## config.mk

```make
export PLATFORM = asap7
export DESIGN_NAME = dither_scan_ctrl
export DESIGN_NICKNAME = d
export VERILOG_FILES = /design/src/rtl/dither_scan_ctrl.sv
export SDC_FILE = /design/constraint.sdc
export NUM_CORES = 1
export LEC_CHECK = 0
export BUFFER_PORTS_ARGS = -buffer_cell BUFx2_ASAP7_75t_R
export CAP_MARGIN = 20
export CORE_ASPECT_RATIO = 1.1
export CORE_UTILIZATION = 57
export CORNER = BC
export CTS_CLUSTER_DIAMETER = 8
export CTS_CLUSTER_SIZE = 25
export DETAILED_ROUTE_END_ITERATION = 12
export MAX_ROUTING_LAYER = M5
export PLACE_DENSITY = 0.82
export SETUP_SLACK_MARGIN = 30.0
export SYNTH_ARGS = -nofsm -noshare
export SYNTH_HDL_FRONTEND = slang
export SYNTH_SLANG_ARGS = --single-unit
```

## constraint.sdc

```tcl
# times in ps, capacitances in fF
create_clock -name clk -period 310 [get_ports clk]
set_input_delay 31 -clock clk [delete_from_list [all_inputs] [get_ports clk]]
set_output_delay 31 -clock clk [all_outputs]
set_load 1 [all_outputs]
```

## src/rtl/dither_scan_ctrl.sv

```systemverilog
// dither_scan_ctrl: VGA raster sequencer that fetches pixels ahead of display and feeds the dithering channels
module dither_scan_ctrl #(
  parameter int H_ACTIVE = 640,
  parameter int H_FP = 16,
  parameter int H_SYNC = 96,
  parameter int H_BP = 48,
  parameter int V_ACTIVE = 480,
  parameter int V_FP = 10,
  parameter int V_SYNC = 2,
  parameter int V_BP = 33,
  parameter int FETCH_LEAD = 2,
  parameter int CNT_W = 10,
  parameter int ADDR_W = 19,
  parameter logic [23:0] UNDERRUN_RGB = 24'h0
) (
  input  logic              clk,
  input  logic              rst,
  input  logic              enable,
  output logic              px_req,
  output logic [ADDR_W-1:0] px_addr,
  input  logic              px_valid,
  input  logic [23:0]       px_data,
  output logic [7:0]        dith_r,
  output logic [7:0]        dith_g,
  output logic [7:0]        dith_b,
  output logic              dith_visible,
  output logic              hsync,
  output logic              vsync,
  output logic [CNT_W-1:0]  hcount,
  output logic [CNT_W-1:0]  vcount,
  output logic              frame_start,
  output logic              underrun
);
  localparam int H_TOTAL = H_ACTIVE + H_FP + H_SYNC + H_BP;
  localparam int V_TOTAL = V_ACTIVE + V_FP + V_SYNC + V_BP;
  typedef enum logic {IDLE, RUN} state_t;
  state_t r_state;
  logic [CNT_W-1:0] r_hf, r_vf, r_hd, r_vd;
  logic [ADDR_W-1:0] r_addr;
  logic w_hf_end, w_vf_end, w_hd_end, w_vd_end, w_wrap, w_vis, w_hs, w_vs;
  assign w_hf_end = r_hf == CNT_W'(H_TOTAL - 1);
  assign w_vf_end = r_vf == CNT_W'(V_TOTAL - 1);
  assign w_hd_end = r_hd == CNT_W'(H_TOTAL - 1);
  assign w_vd_end = r_vd == CNT_W'(V_TOTAL - 1);
  assign w_wrap = w_hf_end && w_vf_end;
  assign w_vis = r_hd < CNT_W'(H_ACTIVE) && r_vd < CNT_W'(V_ACTIVE);
  assign w_hs = r_hd >= CNT_W'(H_ACTIVE + H_FP) && r_hd < CNT_W'(H_ACTIVE + H_FP + H_SYNC);
  assign w_vs = r_vd >= CNT_W'(V_ACTIVE + V_FP) && r_vd < CNT_W'(V_ACTIVE + V_FP + V_SYNC);
  // the address is a running request count, so it tracks raster order without a multiplier
  assign px_req = r_state == RUN && r_hf < CNT_W'(H_ACTIVE) && r_vf < CNT_W'(V_ACTIVE);
  assign px_addr = px_req ? r_addr : '0;
  // sequencer: display counters trail fetch counters by FETCH_LEAD so returning data lines up with its position
  always_ff @(posedge clk) begin
    if (rst) begin
      r_state <= IDLE;
      r_hf <= '0;
      r_vf <= '0;
      r_hd <= '0;
      r_vd <= '0;
      r_addr <= '0;
      {dith_r, dith_g, dith_b} <= '0;
      dith_visible <= 1'b0;
      hsync <= 1'b1;
      vsync <= 1'b1;
      hcount <= '0;
      vcount <= '0;
      frame_start <= 1'b0;
      underrun <= 1'b0;
    end else if (r_state == IDLE) begin
      {dith_r, dith_g, dith_b} <= '0;
      dith_visible <= 1'b0;
      hsync <= 1'b1;
      vsync <= 1'b1;
      hcount <= '0;
      vcount <= '0;
      frame_start <= 1'b0;
      if (enable) begin
        r_state <= RUN;
        r_hf <= '0;
        r_vf <= '0;
        r_hd <= CNT_W'(H_TOTAL - FETCH_LEAD);
        r_vd <= CNT_W'(V_TOTAL - 1);
        r_addr <= '0;
      end
    end else begin
      r_hf <= w_hf_end ? '0 : r_hf + 1'b1;
      r_vf <= w_hf_end ? (w_vf_end ? '0 : r_vf + 1'b1) : r_vf;
      r_hd <= w_hd_end ? '0 : r_hd + 1'b1;
      r_vd <= w_hd_end ? (w_vd_end ? '0 : r_vd + 1'b1) : r_vd;
      r_addr <= w_wrap ? '0 : r_addr + ADDR_W'(px_req);
      if (w_wrap && !enable) r_state <= IDLE;
      {dith_r, dith_g, dith_b} <= w_vis ? (px_valid ? px_data : UNDERRUN_RGB) : 24'h0;
      dith_visible <= w_vis;
      hsync <= !w_hs;
      vsync <= !w_vs;
      hcount <= r_hd;
      vcount <= r_vd;
      frame_start <= r_hd == '0 && r_vd == '0;
      if (w_vis && !px_valid) underrun <= 1'b1;
    end
  end
endmodule

```

---- Word-level counts from Yosys, hierarchy flattened ----
Cells that the tools add are included.
storage, ports and cells
  input port bits ......................... 28
  memory bits (writable) .................. 0
  bits in read-only memories .............. 0
  memories kept ........................... 0
  latch bits .............................. 0
  flip-flop bits (word level) ............. 109
cells by class
  $add $sub $neg .......................... 5
  div/mod/pow operators ................... 0
  $mul .................................... 0
  bitwise operators ....................... 3
  order comparisons ....................... 8
  reductions and logical operators ........ 21
  mux-type cells .......................... 20
  equality and inequality tests ........... 6
  shifts and indexed selects .............. 0
operators with widths
  cell                     count
  $mux W10                 13
  $mux W19                 4
  $add A10 B1 Y10 const B  4
  $eq A10 B10 Y1 const B   4
  $lt A10 B10 Y1 const B   3
  $lt A10 B9 Y1 const B    3
  $logic_not A10 Y1        2
  $add A19 B1 Y19          1
  $ge A10 B10 Y1 const B   1
  $ge A10 B9 Y1 const B    1
  $logic_and A1 B1 Y1      9
  $reduce_and A2 Y1        3
  $logic_not A1 Y1         4
  $ne A2 B1 Y1 const B     2
  $reduce_or A4 Y1         1
  $mux W1                  3
  $not A1 Y1               3
  $reduce_bool A2 Y1       1
  $reduce_or A2 Y1         1

---- Depth between registers and ports, before layout ----
Gate-level depths: netlist of run 1.
  depth in word-level cells ............... 6
  gate-level depth with buffers ........... 9
  gate-level depth less buffers ........... 7

---- Worst setup path before layout of run 1 ----
Ideal clock, no wire load.
  path kind ............................... register to register
  from .................................... register r_hf[0]
  to ...................................... register r_vf[9]
  setup time .............................. 14.9 ps
  arrival time ............................ 215.9 ps
  data required time ...................... 295.1 ps
  setup slack ............................. 79.2 ps
  path buffers ............................ 2
  stages on the path, launching flop included .. 8
  path through ............................ DFFHQNx1 -> OR5x1 -> OR5x1 -> BUFx6f -> OA21x2 -> BUFx6f -> OR4x1 -> AOI21x1
between the ends
  longest elaborated chain between the ends .. 3
RTL lines
  item                                line  RTL
  from (decl)                         38    logic [CNT_W-1:0] r_hf, r_vf, r_hd, r_vd;
  from (signal assigned)              86    r_hf <= w_hf_end ? '0 : r_hf + 1'b1;
  $eq A10 B10 Y1                      41    assign w_hf_end = r_hf == CNT_W'(H_TOTAL - 1);
  $ne A2 B1 Y1 (no source line)       --
  $reduce_and A2 Y1 (no source line)  --
  to (signal assigned)                87    r_vf <= w_hf_end ? (w_vf_end ? '0 : r_vf + 1'b1) : r_vf;
  to (decl)                           38
No other way between the ends.
A chain may end at the register's enable or synchronous reset.

---- Worst setup path in the final report of run 1 ----
  from .................................... register r_vf[6]
  to ...................................... output px_addr[17]
between the ends
  longest elaborated chain between the ends .. 3
RTL lines
  item                 line  RTL
  $lt A10 B9 Y1        50    assign px_req = r_state == RUN && r_hf < CNT_W'(H_ACTIVE) && r_vf < CNT_W'(V_ACTIVE);
  $logic_and A1 B1 Y1  50
  $mux W19             51    assign px_addr = px_req ? r_addr : '0;
  to (decl)            20    output logic [ADDR_W-1:0] px_addr,
No other way between the ends.

==> results.json, run 1 <==
{
  "outcome": "complete, no violations",
  "wl_m4_um": 101,
  "post-route-period-util": 0.8828,
  "cp_slowest_stage_delay_ps": 53,
  "slew_violations": 0,
  "drtIter0Drc": 97,
  "avgSynthCellArea_um2": 0.1287,
  "synthCells": 555,
  "grt.total_usage": 0.1218,
  "start_util": 0.5782,
  "path_max_fanout": 14,
  "ys_types": 32,
  "cts.htree.levels": 3,
  "cts_setup_buffers": 0,
  "syn_to_final_growth_pct": 17.74,
  "cts_root_buf": "BUFx4",
  "min_path_type": "in -> reg",
  "ys_ff_latch": 109,
  "io_buffers": 96,
  "relSlewSlack": 0.5859,
  "cts_buffers": 9,
  "fin_crit_ps": 273.7,
  "power_frac_seq": 0.567,
  "tightest_slew_ps": 132.5,
  "skew_ps": 4.736,
  "cts_max_path_buffers": 2,
  "power_density_nw_per_um2": 11750,
  "dr_wl_m3_um": 699,
  "critPathCapture": "px_addr[17]",
  "maxCapViolations": 0,
  "die_h_um": 13.74,
  "synth_seq_area_share": 0.4451,
  "cts.sinks": 109,
  "setup_viol": 0,
  "drcViolationCount": 0,
  "cp_cell_sequence": "OR4x1 -> NAND2x1 -> OR3x1 -> BUFx4f -> NOR2x1 -> BUFx2",
  "crit_arrival_ps": 243,
  "die_area_um2": 174.1,
  "drtAntennaViolNets": 0,
  "worstRegToRegCells": 4,
  "r2r_end": "r_vf[3]",
  "hpwlAfterDp_um": 942.5,
  "rows": 43,
  "dr.pass1.iters": 4,
  "gp_congestion": 0.5698,
  "crit_path_start": "r_vf[6]",
  "p_switching_mw": 0.2502,
  "p_comb_frac": 0.105,
  "setup-tns-final_ps": 0,
  "postRouteWirelength_um": 1359,
  "grt_max_degree": 27,
  "end_kind": "primary output",
  "core_um2": 123.5,
  "antennaDiodeCount": 0,
  "internal_power_mw": 0.7376,
  "rsz0062_at_grt": "false",
  "grt_pass1_vias": 4769,
  "viasPerCell": 6.698,
  "whs_ps": 2.312,
  "synth_nets": 583,
  "r2r-start": "r_hf[0]",
  "peakVddDrop_uv": 6967,
  "fp.dieW_um": 12.67,
  "start_kind": "flip-flop",
  "hold_viol": 0,
  "cp_top_family": "simple AND/OR/NAND/NOR gates",
  "cts_tree": "built",
  "drive_gt1_frac": 0.3691,
  "nFillCells": 583,
  "wl_m2_um": 507,
  "netlist_area_um2": 71.41,
  "wl_per_cell_um": 1.774,
  "grt_pass1_wl_um": 2191,
  "crit_cells": 6,
  "ys_warn_count": 1,
  "path_clk_slew_ps": 23,
  "crit_slowest_cell": "DFFHQNx2",
  "clock_power_share": 0.329,
  "reg2reg_slack_ps": 62,
  "cp.required_ps": 279,
  "ios": 97,
  "clkLatencyLatePin_ps": 51,
  "switching_share": 0.2532,
  "critical_path_class": "reg -> out",
  "final_nets": 704,
  "fmax_ghz": 3.654,
  "worst-path-buf-inv": 2,
  "route.vias.total": 5131,
  "ys.flop_type": "DFFHQNx1",
  "leakage_nw": 50.12,
  "ys_async_sr_fraction": 0,
  "grt_overflow": 0,
  "hp-start": "px_data[12]"
}
[tightest hold or removal path, stage by stage]
cell	delay, ps
BUFx2	11
BUFx2	12
AND3x1	11
[logic make-up after synthesis]
family	after synthesis	share of synthesized area
flip-flops	109	0.4451
buffers and inverters	122	0.09228
AND/OR/NAND/NOR	228	0.2944
AO/OA/AOI/OAI	78	0.1278
XOR/XNOR	18	0.04042
[cells in the final DEF, fill, tap and decap left out, types with 4 or more instances in the layout]
cell | synthesis | final
NOR2x1 | 38 | 38
XNOR2x2 | 12 | 12
DFFHQNx1 | 109 | 107
OR2x2 | 9 | 9
OA21x2 | 9 | 9
AOI21x1 | 15 | 15
INVx1 | 85 | 84
OR4x1 | 18 | 18
OA211x2 | 9 | 9
OR5x1 | 12 | 12
AO21x1 | 12 | 12
BUFx3 | 2 | 4
NAND2x1 | 17 | 17
AND3x1 | 47 | 47
OR3x1 | 33 | 33
AO22x1 | 4 | 4
BUFx4f | 0 | 4
BUFx4 | 0 | 9
AND2x2 | 37 | 37
BUFx2 | 33 | 142
OAI21x1 | 19 | 19
XOR2x2 | 6 | 6
AND4x1 | 10 | 10
[power by group through the flow]
stage	sequential [mW]	combinational [mW]	clock, mW
after global placement	0.581	0.0880	0
after CTS	0.560	0.100	0.325
after detailed placement	0.582	0.0893	0
after global routing	0.561	0.108	0.338
after floorplan	0.573	0.0797	0
final	0.560	0.103	0.325
[final cells by class]
type / instances / area [µm²] / area share
repair buffers: 147 / 10.82 / 0.1287
clock buffers: 13 / 1.706 / 0.02029
well taps: 86 / 2.508 / 0.02982
multi-input cells: 324 / 33.04 / 0.3929
clock inverters: 2 / 0.4666 / 0.005549
inverters: 85 / 3.732 / 0.04439
flip-flops and latches: 109 / 31.81 / 0.3784
[worst min path at each step]
stage / endpoint / slack, ps / cells past startpoint
2_1_floorplan: dith_b[7] / 30 / 1
3_3_place_gp: r_vf[9] / 43 / 1
3_5_place_dp: dith_r[6] / 43 / 2
4_1_cts: dith_g[4] / 0.003 / 3
5_1_grt: dith_g[4] / 0.5 / 3
6_report: dith_g[4] / 2 / 3
[registers in the layout, indices dropped and copies added, names as in the netlist]
register and count:
dith_b 8, dith_g 8, vcount 10, r_vd 10, vsync 1, r_addr 19
hsync 1, r_hf 10, dith_visible 1, r_hd 10, frame_start 1, underrun 1
r_state 1, hcount 10, dith_r 8, r_vf 10
[stage by stage]
stage	power (mW)	instances	area [µm²]	worst slack, ps	utilization
floorplan	0.6531	555	71.41	79.24	-
global placement	0.6691	705	78.48	68.19	0.6355
detailed placement	0.6709	705	78.48	63.19	0.6355
CTS	0.9853	759	83.50	30.97	0.6761
global route	1.007	766	84.08	30.82	0.6808
finish	0.9878	766	84.08	36.32	0.6808
[cells in the mapped netlist, drive strengths merged, types with 3 or more instances]
cell / instances / area, µm²
OA211: 9 / 1.050
AND2: 37 / 3.237
NOR2: 38 / 3.324
AO22: 4 / 0.5249
AO21: 12 / 1.050
DFFHQN: 109 / 31.78
OR5: 12 / 1.400
OR2: 9 / 0.7873
NAND2: 17 / 1.487
AOI21: 15 / 1.750
AND4: 10 / 1.021
OR4: 18 / 1.837
XNOR2: 12 / 1.925
AND5: 3 / 0.3499
BUF: 37 / 2.872
OA21: 9 / 0.9185
OR3: 33 / 2.887
XOR2: 6 / 0.9623
INV: 85 / 3.718
OAI21: 19 / 2.216
AND3: 48 / 4.214
AO221: 3 / 0.4374
[layer usage]
metal,up-vias,track usage,share of wire
M1,2080,-,-
M2,2711,0.2004,0.37
M3,284,0.1980,0.51
M4,56,0.02293,0.074
M5,0,0.03265,0.037
M6,0,-,0
M7,-,-,0
[repair_timing]
action	in CTS	in global routing
gates resized for setup	0	4
hold buffers	39	7
endpoints found under the setup margin	0	13
endpoints found under the hold margin	24	7
(Power assumes the default switching activity.)
==> inputs of run 2 (changes only) <==
- REMOVE_ABC_BUFFERS: unset -> 1
==> results.json, run 2 (synthesized netlist as in run 1, its figures left out) <==
{
  "start_kind": "flip-flop",
  "drtAntennaViolNets": 0,
  "hpwlAfterDp_um": 921.3,
  "final_nets": 705,
  "drive_gt1_frac": 0.3710,
  "postRouteWirelength_um": 1365,
  "path_clk_slew_ps": 24,
  "rsz0062_at_grt": "false",
  "cp_slowest_stage_delay_ps": 53,
  "largest_register": "r_addr",
  "grt_pass1_wl_um": 2197,
  "r2r_end": "r_vf[9]",
  "grt.total_usage": 0.1223,
  "power_frac_seq": 0.572,
  "clock_power_share": 0.322,
  "crit_arrival_ps": 240,
  "grt_overflow": 0,
  "antennaDiodeCount": 0,
  "largest_reg_flops": 19,
  "cts_buffers": 9,
  "internal_power_mw": 0.7239,
  "fin_crit_ps": 270.7,
  "core_um2": 123.5,
  "viasPerCell": 6.794,
  "peakVddDrop_uv": 8476,
  "ios": 97,
  "start_util": 0.5782,
  "clkLatencyLatePin_ps": 51,
  "post-route-period-util": 0.8732,
  "power_density_nw_per_um2": 11630,
  "cts_root_buf": "BUFx4",
  "worst-path-buf-inv": 2,
  "cts_max_path_buffers": 2,
  "gp_congestion": 0.5960,
  "drtIter0Drc": 138,
  "switching_share": 0.2604,
  "cp_top_family": "simple AND/OR/NAND/NOR gates",
  "setup-tns-final_ps": 0,
  "instances_no_fill": 768,
  "path_max_fanout": 14,
  "hold_viol": 0,
  "syn_to_final_growth_pct": 17.82,
  "skew_ps": 4.280,
  "cts.sinks": 109,
  "io_buffers": 96,
  "wl_per_cell_um": 1.777,
  "relSlewSlack": 0.5850,
  "min_path_type": "in -> reg",
  "setup_viol": 0,
  "die_h_um": 13.74,
  "post-place-cells": 705,
  "whs_path_depth": 3,
  "drcViolationCount": 0,
  "cts.htree.levels": 3,
  "crit_slowest_cell": "DFFHQNx2",
  "fp.dieW_um": 12.67,
  "critical_path_class": "reg -> out",
  "end_kind": "primary output",
  "maxCapViolations": 0,
  "min_delay_worst_endpoint": "dith_r[6]",
  "r2r-start": "r_hf[0]",
  "grt_pass1_vias": 4739,
  "mostFrequentLayoutCell": "BUFx2",
  "cts_tree": "built",
  "cp.required_ps": 279,
  "p_switching_mw": 0.2549,
  "slew_violations": 0,
  "worstRegToRegCells": 5,
  "route.vias.total": 5218,
  "reg2reg_slack_ps": 64,
  "leakage_nw": 50.30,
  "dr.pass1.iters": 4,
  "outcome": "complete, no violations",
  "layout_common_cells": "BUFx2 (142), DFFHQNx1 (108), INVx1 (84)",
  "grt_max_degree": 27,
  "tightest_slew_ps": 132.8,
  "fmax_ghz": 3.694,
  "rows": 43,
  "die_area_um2": 174.1,
  "hp-start": "px_data[22]",
  "p_comb_frac": 0.106,
  "cp_cell_sequence": "OR4x1 -> NAND2x2 -> OR3x1 -> BUFx3 -> NOR2x1 -> BUFx2"
}
==> run 2: cell types whose count changed in the layout (fill, tap and decap cells not counted), sizes merged <==
cell  before  now
INV       86   88
==> run 2: worst max-delay path by stage <==
stage | from | to | cells past startpoint
final | r_vf[6] | px_addr[0] | 6
after CTS | r_vf[6] | px_addr[6] | 6
after global placement | r_hf[0] | r_addr[15] | 4
after detailed placement | r_hf[0] | r_addr[15] | 4
after floorplan | r_state | r_addr[9] | 5
after global routing | r_vf[6] | px_addr[10] | 6
==> run 2: repair_timing <==
action / 4_1_cts / 5_1_grt
resized for setup: 0 / 3
hold buffers: 39 / 6
endpoints found under the hold margin: 24 / 6
endpoints found under the setup margin: 0 / 19
setup buffers: 0 / 2
==> run 2: per-stage QoR <==
stage          total power [mW]    util  instance area (µm²)  hold WS [ps]  worst slack (ps)
5_1_grt                   1.001  0.6813                84.14        0.1958             32.05
6_report                 0.9788  0.6813                84.14         1.598             39.31
3_5_place_dp             0.6708  0.6355                78.48         42.26             63.38
2_1_floorplan            0.6394       -                68.54         25.73             30.88
3_3_place_gp             0.6694  0.6355                78.48         42.20             67.62
4_1_cts                  0.9778  0.6756                83.44       0.04752             31.28
==> run 2: metal layers <==
metal | global-route usage | vias up | wire, µm
M7 | - | - | 0
M6 | - | 0 | 0
M5 | 0.02709 | 0 | 37
M4 | 0.02157 | 45 | 130
M3 | 0.1878 | 335 | 682
M2 | 0.2214 | 2755 | 515
M1 | - | 2083 | -
==> run 2: final cells by class <==
class                   count  area [µm²]
clock inverters             4      0.6561
inverters                  85       3.732
clock buffers              12       1.458
flip-flops and latches    109       31.80
fillers                   586       39.37
repair buffers            148       10.89
well taps                  86       2.508
multi-input cells         324       33.10
==> run 2: power groups by stage <==
stage / Clock (mW) / Sequential, mW / Combinational (mW)
after floorplan: 0 / 0.580 / 0.0589
after global placement: 0 / 0.581 / 0.0886
after detailed placement: 0 / 0.581 / 0.0897
after CTS: 0.318 / 0.559 / 0.101
after global routing: 0.332 / 0.561 / 0.108
final: 0.315 / 0.560 / 0.104
==> run 2: tightest hold or removal path: cells and delay by family <==
| family | cells | cell delay, ps |
|---|---|---|
| simple gates | 1 | 11 |
| buf+inv | 2 | 23 |
==> inputs of run 3 (changes only) <==
- CORE_MARGIN: unset -> 0.5
- CORE_UTILIZATION: 57 -> 51
- PLACE_DENSITY: 0.82 -> 0.9
- clock period: 310 -> 235 ps (I/O delays scaled with it)
==> results.json, run 3 (synthesized netlist as in run 1, its figures left out) <==
{
  "outcome": "complete, no violations",
  "reg2reg_slack_ps": 17,
  "largest_register": "r_addr",
  "clock_power_share": 0.338,
  "p_comb_frac": 0.124,
  "drcViolationCount": 0,
  "cts_root_buf": "BUFx4",
  "drtAntennaViolNets": 0,
  "mostFrequentLayoutCell": "BUFx2",
  "power_frac_seq": 0.537,
  "start_kind": "flip-flop",
  "core_um2": 136.5,
  "grt_pass1_wl_um": 2263,
  "path_max_fanout": 7,
  "die_h_um": 13.41,
  "largest_reg_flops": 19,
  "whs_ps": 4.159,
  "hpwlAfterDp_um": 935.7,
  "clkLatencyLatePin_ps": 50,
  "end_kind": "primary output",
  "leakage_nw": 56.07,
  "ios": 97,
  "min_delay_worst_endpoint": "dith_r[2]",
  "cts.htree.levels": 3,
  "drtIter0Drc": 126,
  "antennaDiodeCount": 0,
  "r2r-start": "r_vf[7]",
  "maxCapViolations": 0,
  "nFillCells": 575,
  "postRouteWirelength_um": 1464,
  "relSlewSlack": 0.7921,
  "layout_setup_ws_ps": 2.087,
  "start_util": 0.5233,
  "path_clk_slew_ps": 24,
  "setup_viol": 0,
  "tightest_slew_ps": 66.52,
  "cp.required_ps": 212,
  "fin_crit_ps": 232.9,
  "peakVddDrop_uv": 9867,
  "cts_max_path_buffers": 2,
  "post-place-ws_ps": 9.400,
  "setup-tns-final_ps": 0,
  "grt_max_degree": 27,
  "switching_share": 0.2428,
  "min_path_type": "in -> reg",
  "worstRegToRegCells": 9,
  "critical_path_class": "reg -> out",
  "whs_path_depth": 2,
  "drive_gt1_frac": 0.4151,
  "final_util": 0.6532,
  "hold_viol": 0,
  "cts_tree": "built",
  "slew_violations": 0,
  "cts.sinks": 109,
  "skew_ps": 4.511,
  "gp_congestion": 0.6060,
  "hp-start": "px_valid",
  "die_area_um2": 164.7,
  "route.vias.total": 5471,
  "fmax_ghz": 4.293,
  "post-route-period-util": 0.9911,
  "p_switching_mw": 0.3313,
  "grt_overflow": 0,
  "syn_to_final_growth_pct": 24.83,
  "final_nets": 753,
  "rsz0062_at_grt": "true",
  "rows": 45,
  "viasPerCell": 6.672,
  "layout_common_cells": "BUFx2 (136), DFFHQNx1 (107), INVx1 (84)",
  "internal_power_mw": 1.033,
  "io_buffers": 96,
  "dr.pass1.iters": 4,
  "crit_arrival_ps": 209,
  "grt_pass1_vias": 5079,
  "fp.dieW_um": 12.28,
  "grt.total_usage": 0.1357,
  "power_density_nw_per_um2": 15310,
  "r2r_end": "r_addr[9]",
  "wl_per_cell_um": 1.785,
  "cts_buffers": 9
}
run 3: cell types whose count changed in the layout (fill, tap and decap cells not counted), sizes merged:
cell,before,now
BUF,160,207
CKINVDC,1,0
INV,88,87
OA21,9,10
OA31,1,2
OR5,12,13
run 3: area by class of cell:
cell class	instances	area, µm²	area share
multi-input combinational	327	33.56	0.3765
sequential	109	31.81	0.3569
timing repair buffer	193	15.15	0.1699
inverter	85	3.762	0.04220
tap	90	2.624	0.02944
clock buffer	14	2.012	0.02257
clock inverter	2	0.2187	0.002453
run 3: critical path, cell delays in order (launching register included):
cell	delay [ps]
DFFHQNx1	41
OR4x1	37
NAND2x1	15
OR3x2	21
BUFx6f	19
NOR2x1	9
BUFx3	15
run 3: per-stage QoR:
stage	instances	instance area (µm²)	total power [mW]
2_1_floorplan	518	68.54	0.8434
3_3_place_gp	725	80.00	0.8905
3_5_place_dp	725	80.00	0.8928
4_1_cts	810	88.06	1.357
5_1_grt	820	89.14	1.393
6_report	820	89.14	1.364
run 3: worst max path at each step:
stage,depth (start not counted),startpoint,slack (ps),endpoint
after CTS,6,r_vf[8],5,px_addr[16]
after global routing,6,r_vf[7],-5,px_addr[16]
after global placement,5,r_hf[1],13,r_vf[9]
final,6,r_vf[7],2,px_addr[3]
after detailed placement,5,r_hf[1],9,r_vf[9]
after floorplan,5,r_state,-44,r_addr[9]
run 3: repair_timing:
action,4_1_cts,5_1_grt
endpoints found under the hold margin,29,0
pin swaps,6,10
gates resized for setup,25,1
endpoints found under the setup margin,46,36
hold buffers,52,0
cloned,3,1
setup buffers,14,9
run 3: routing by layer:
layer / track usage / wire length, µm / up-vias
M5: 0.03911 / 49 / 0
M4: 0.02005 / 134 / 55
M7: - / 0 / -
M2: 0.2282 / 519 / 2876
M1: - / - / 2188
M3: 0.2204 / 761 / 352
M6: - / 0 / 0
run 3: power groups by stage:
stage	clock network (mW)	registers, mW	logic, mW
after detailed placement	0	0.762	0.131
after global routing	0.483	0.734	0.176
after floorplan	0	0.766	0.0777
after CTS	0.464	0.732	0.161
after global placement	0	0.761	0.129
final	0.462	0.733	0.170
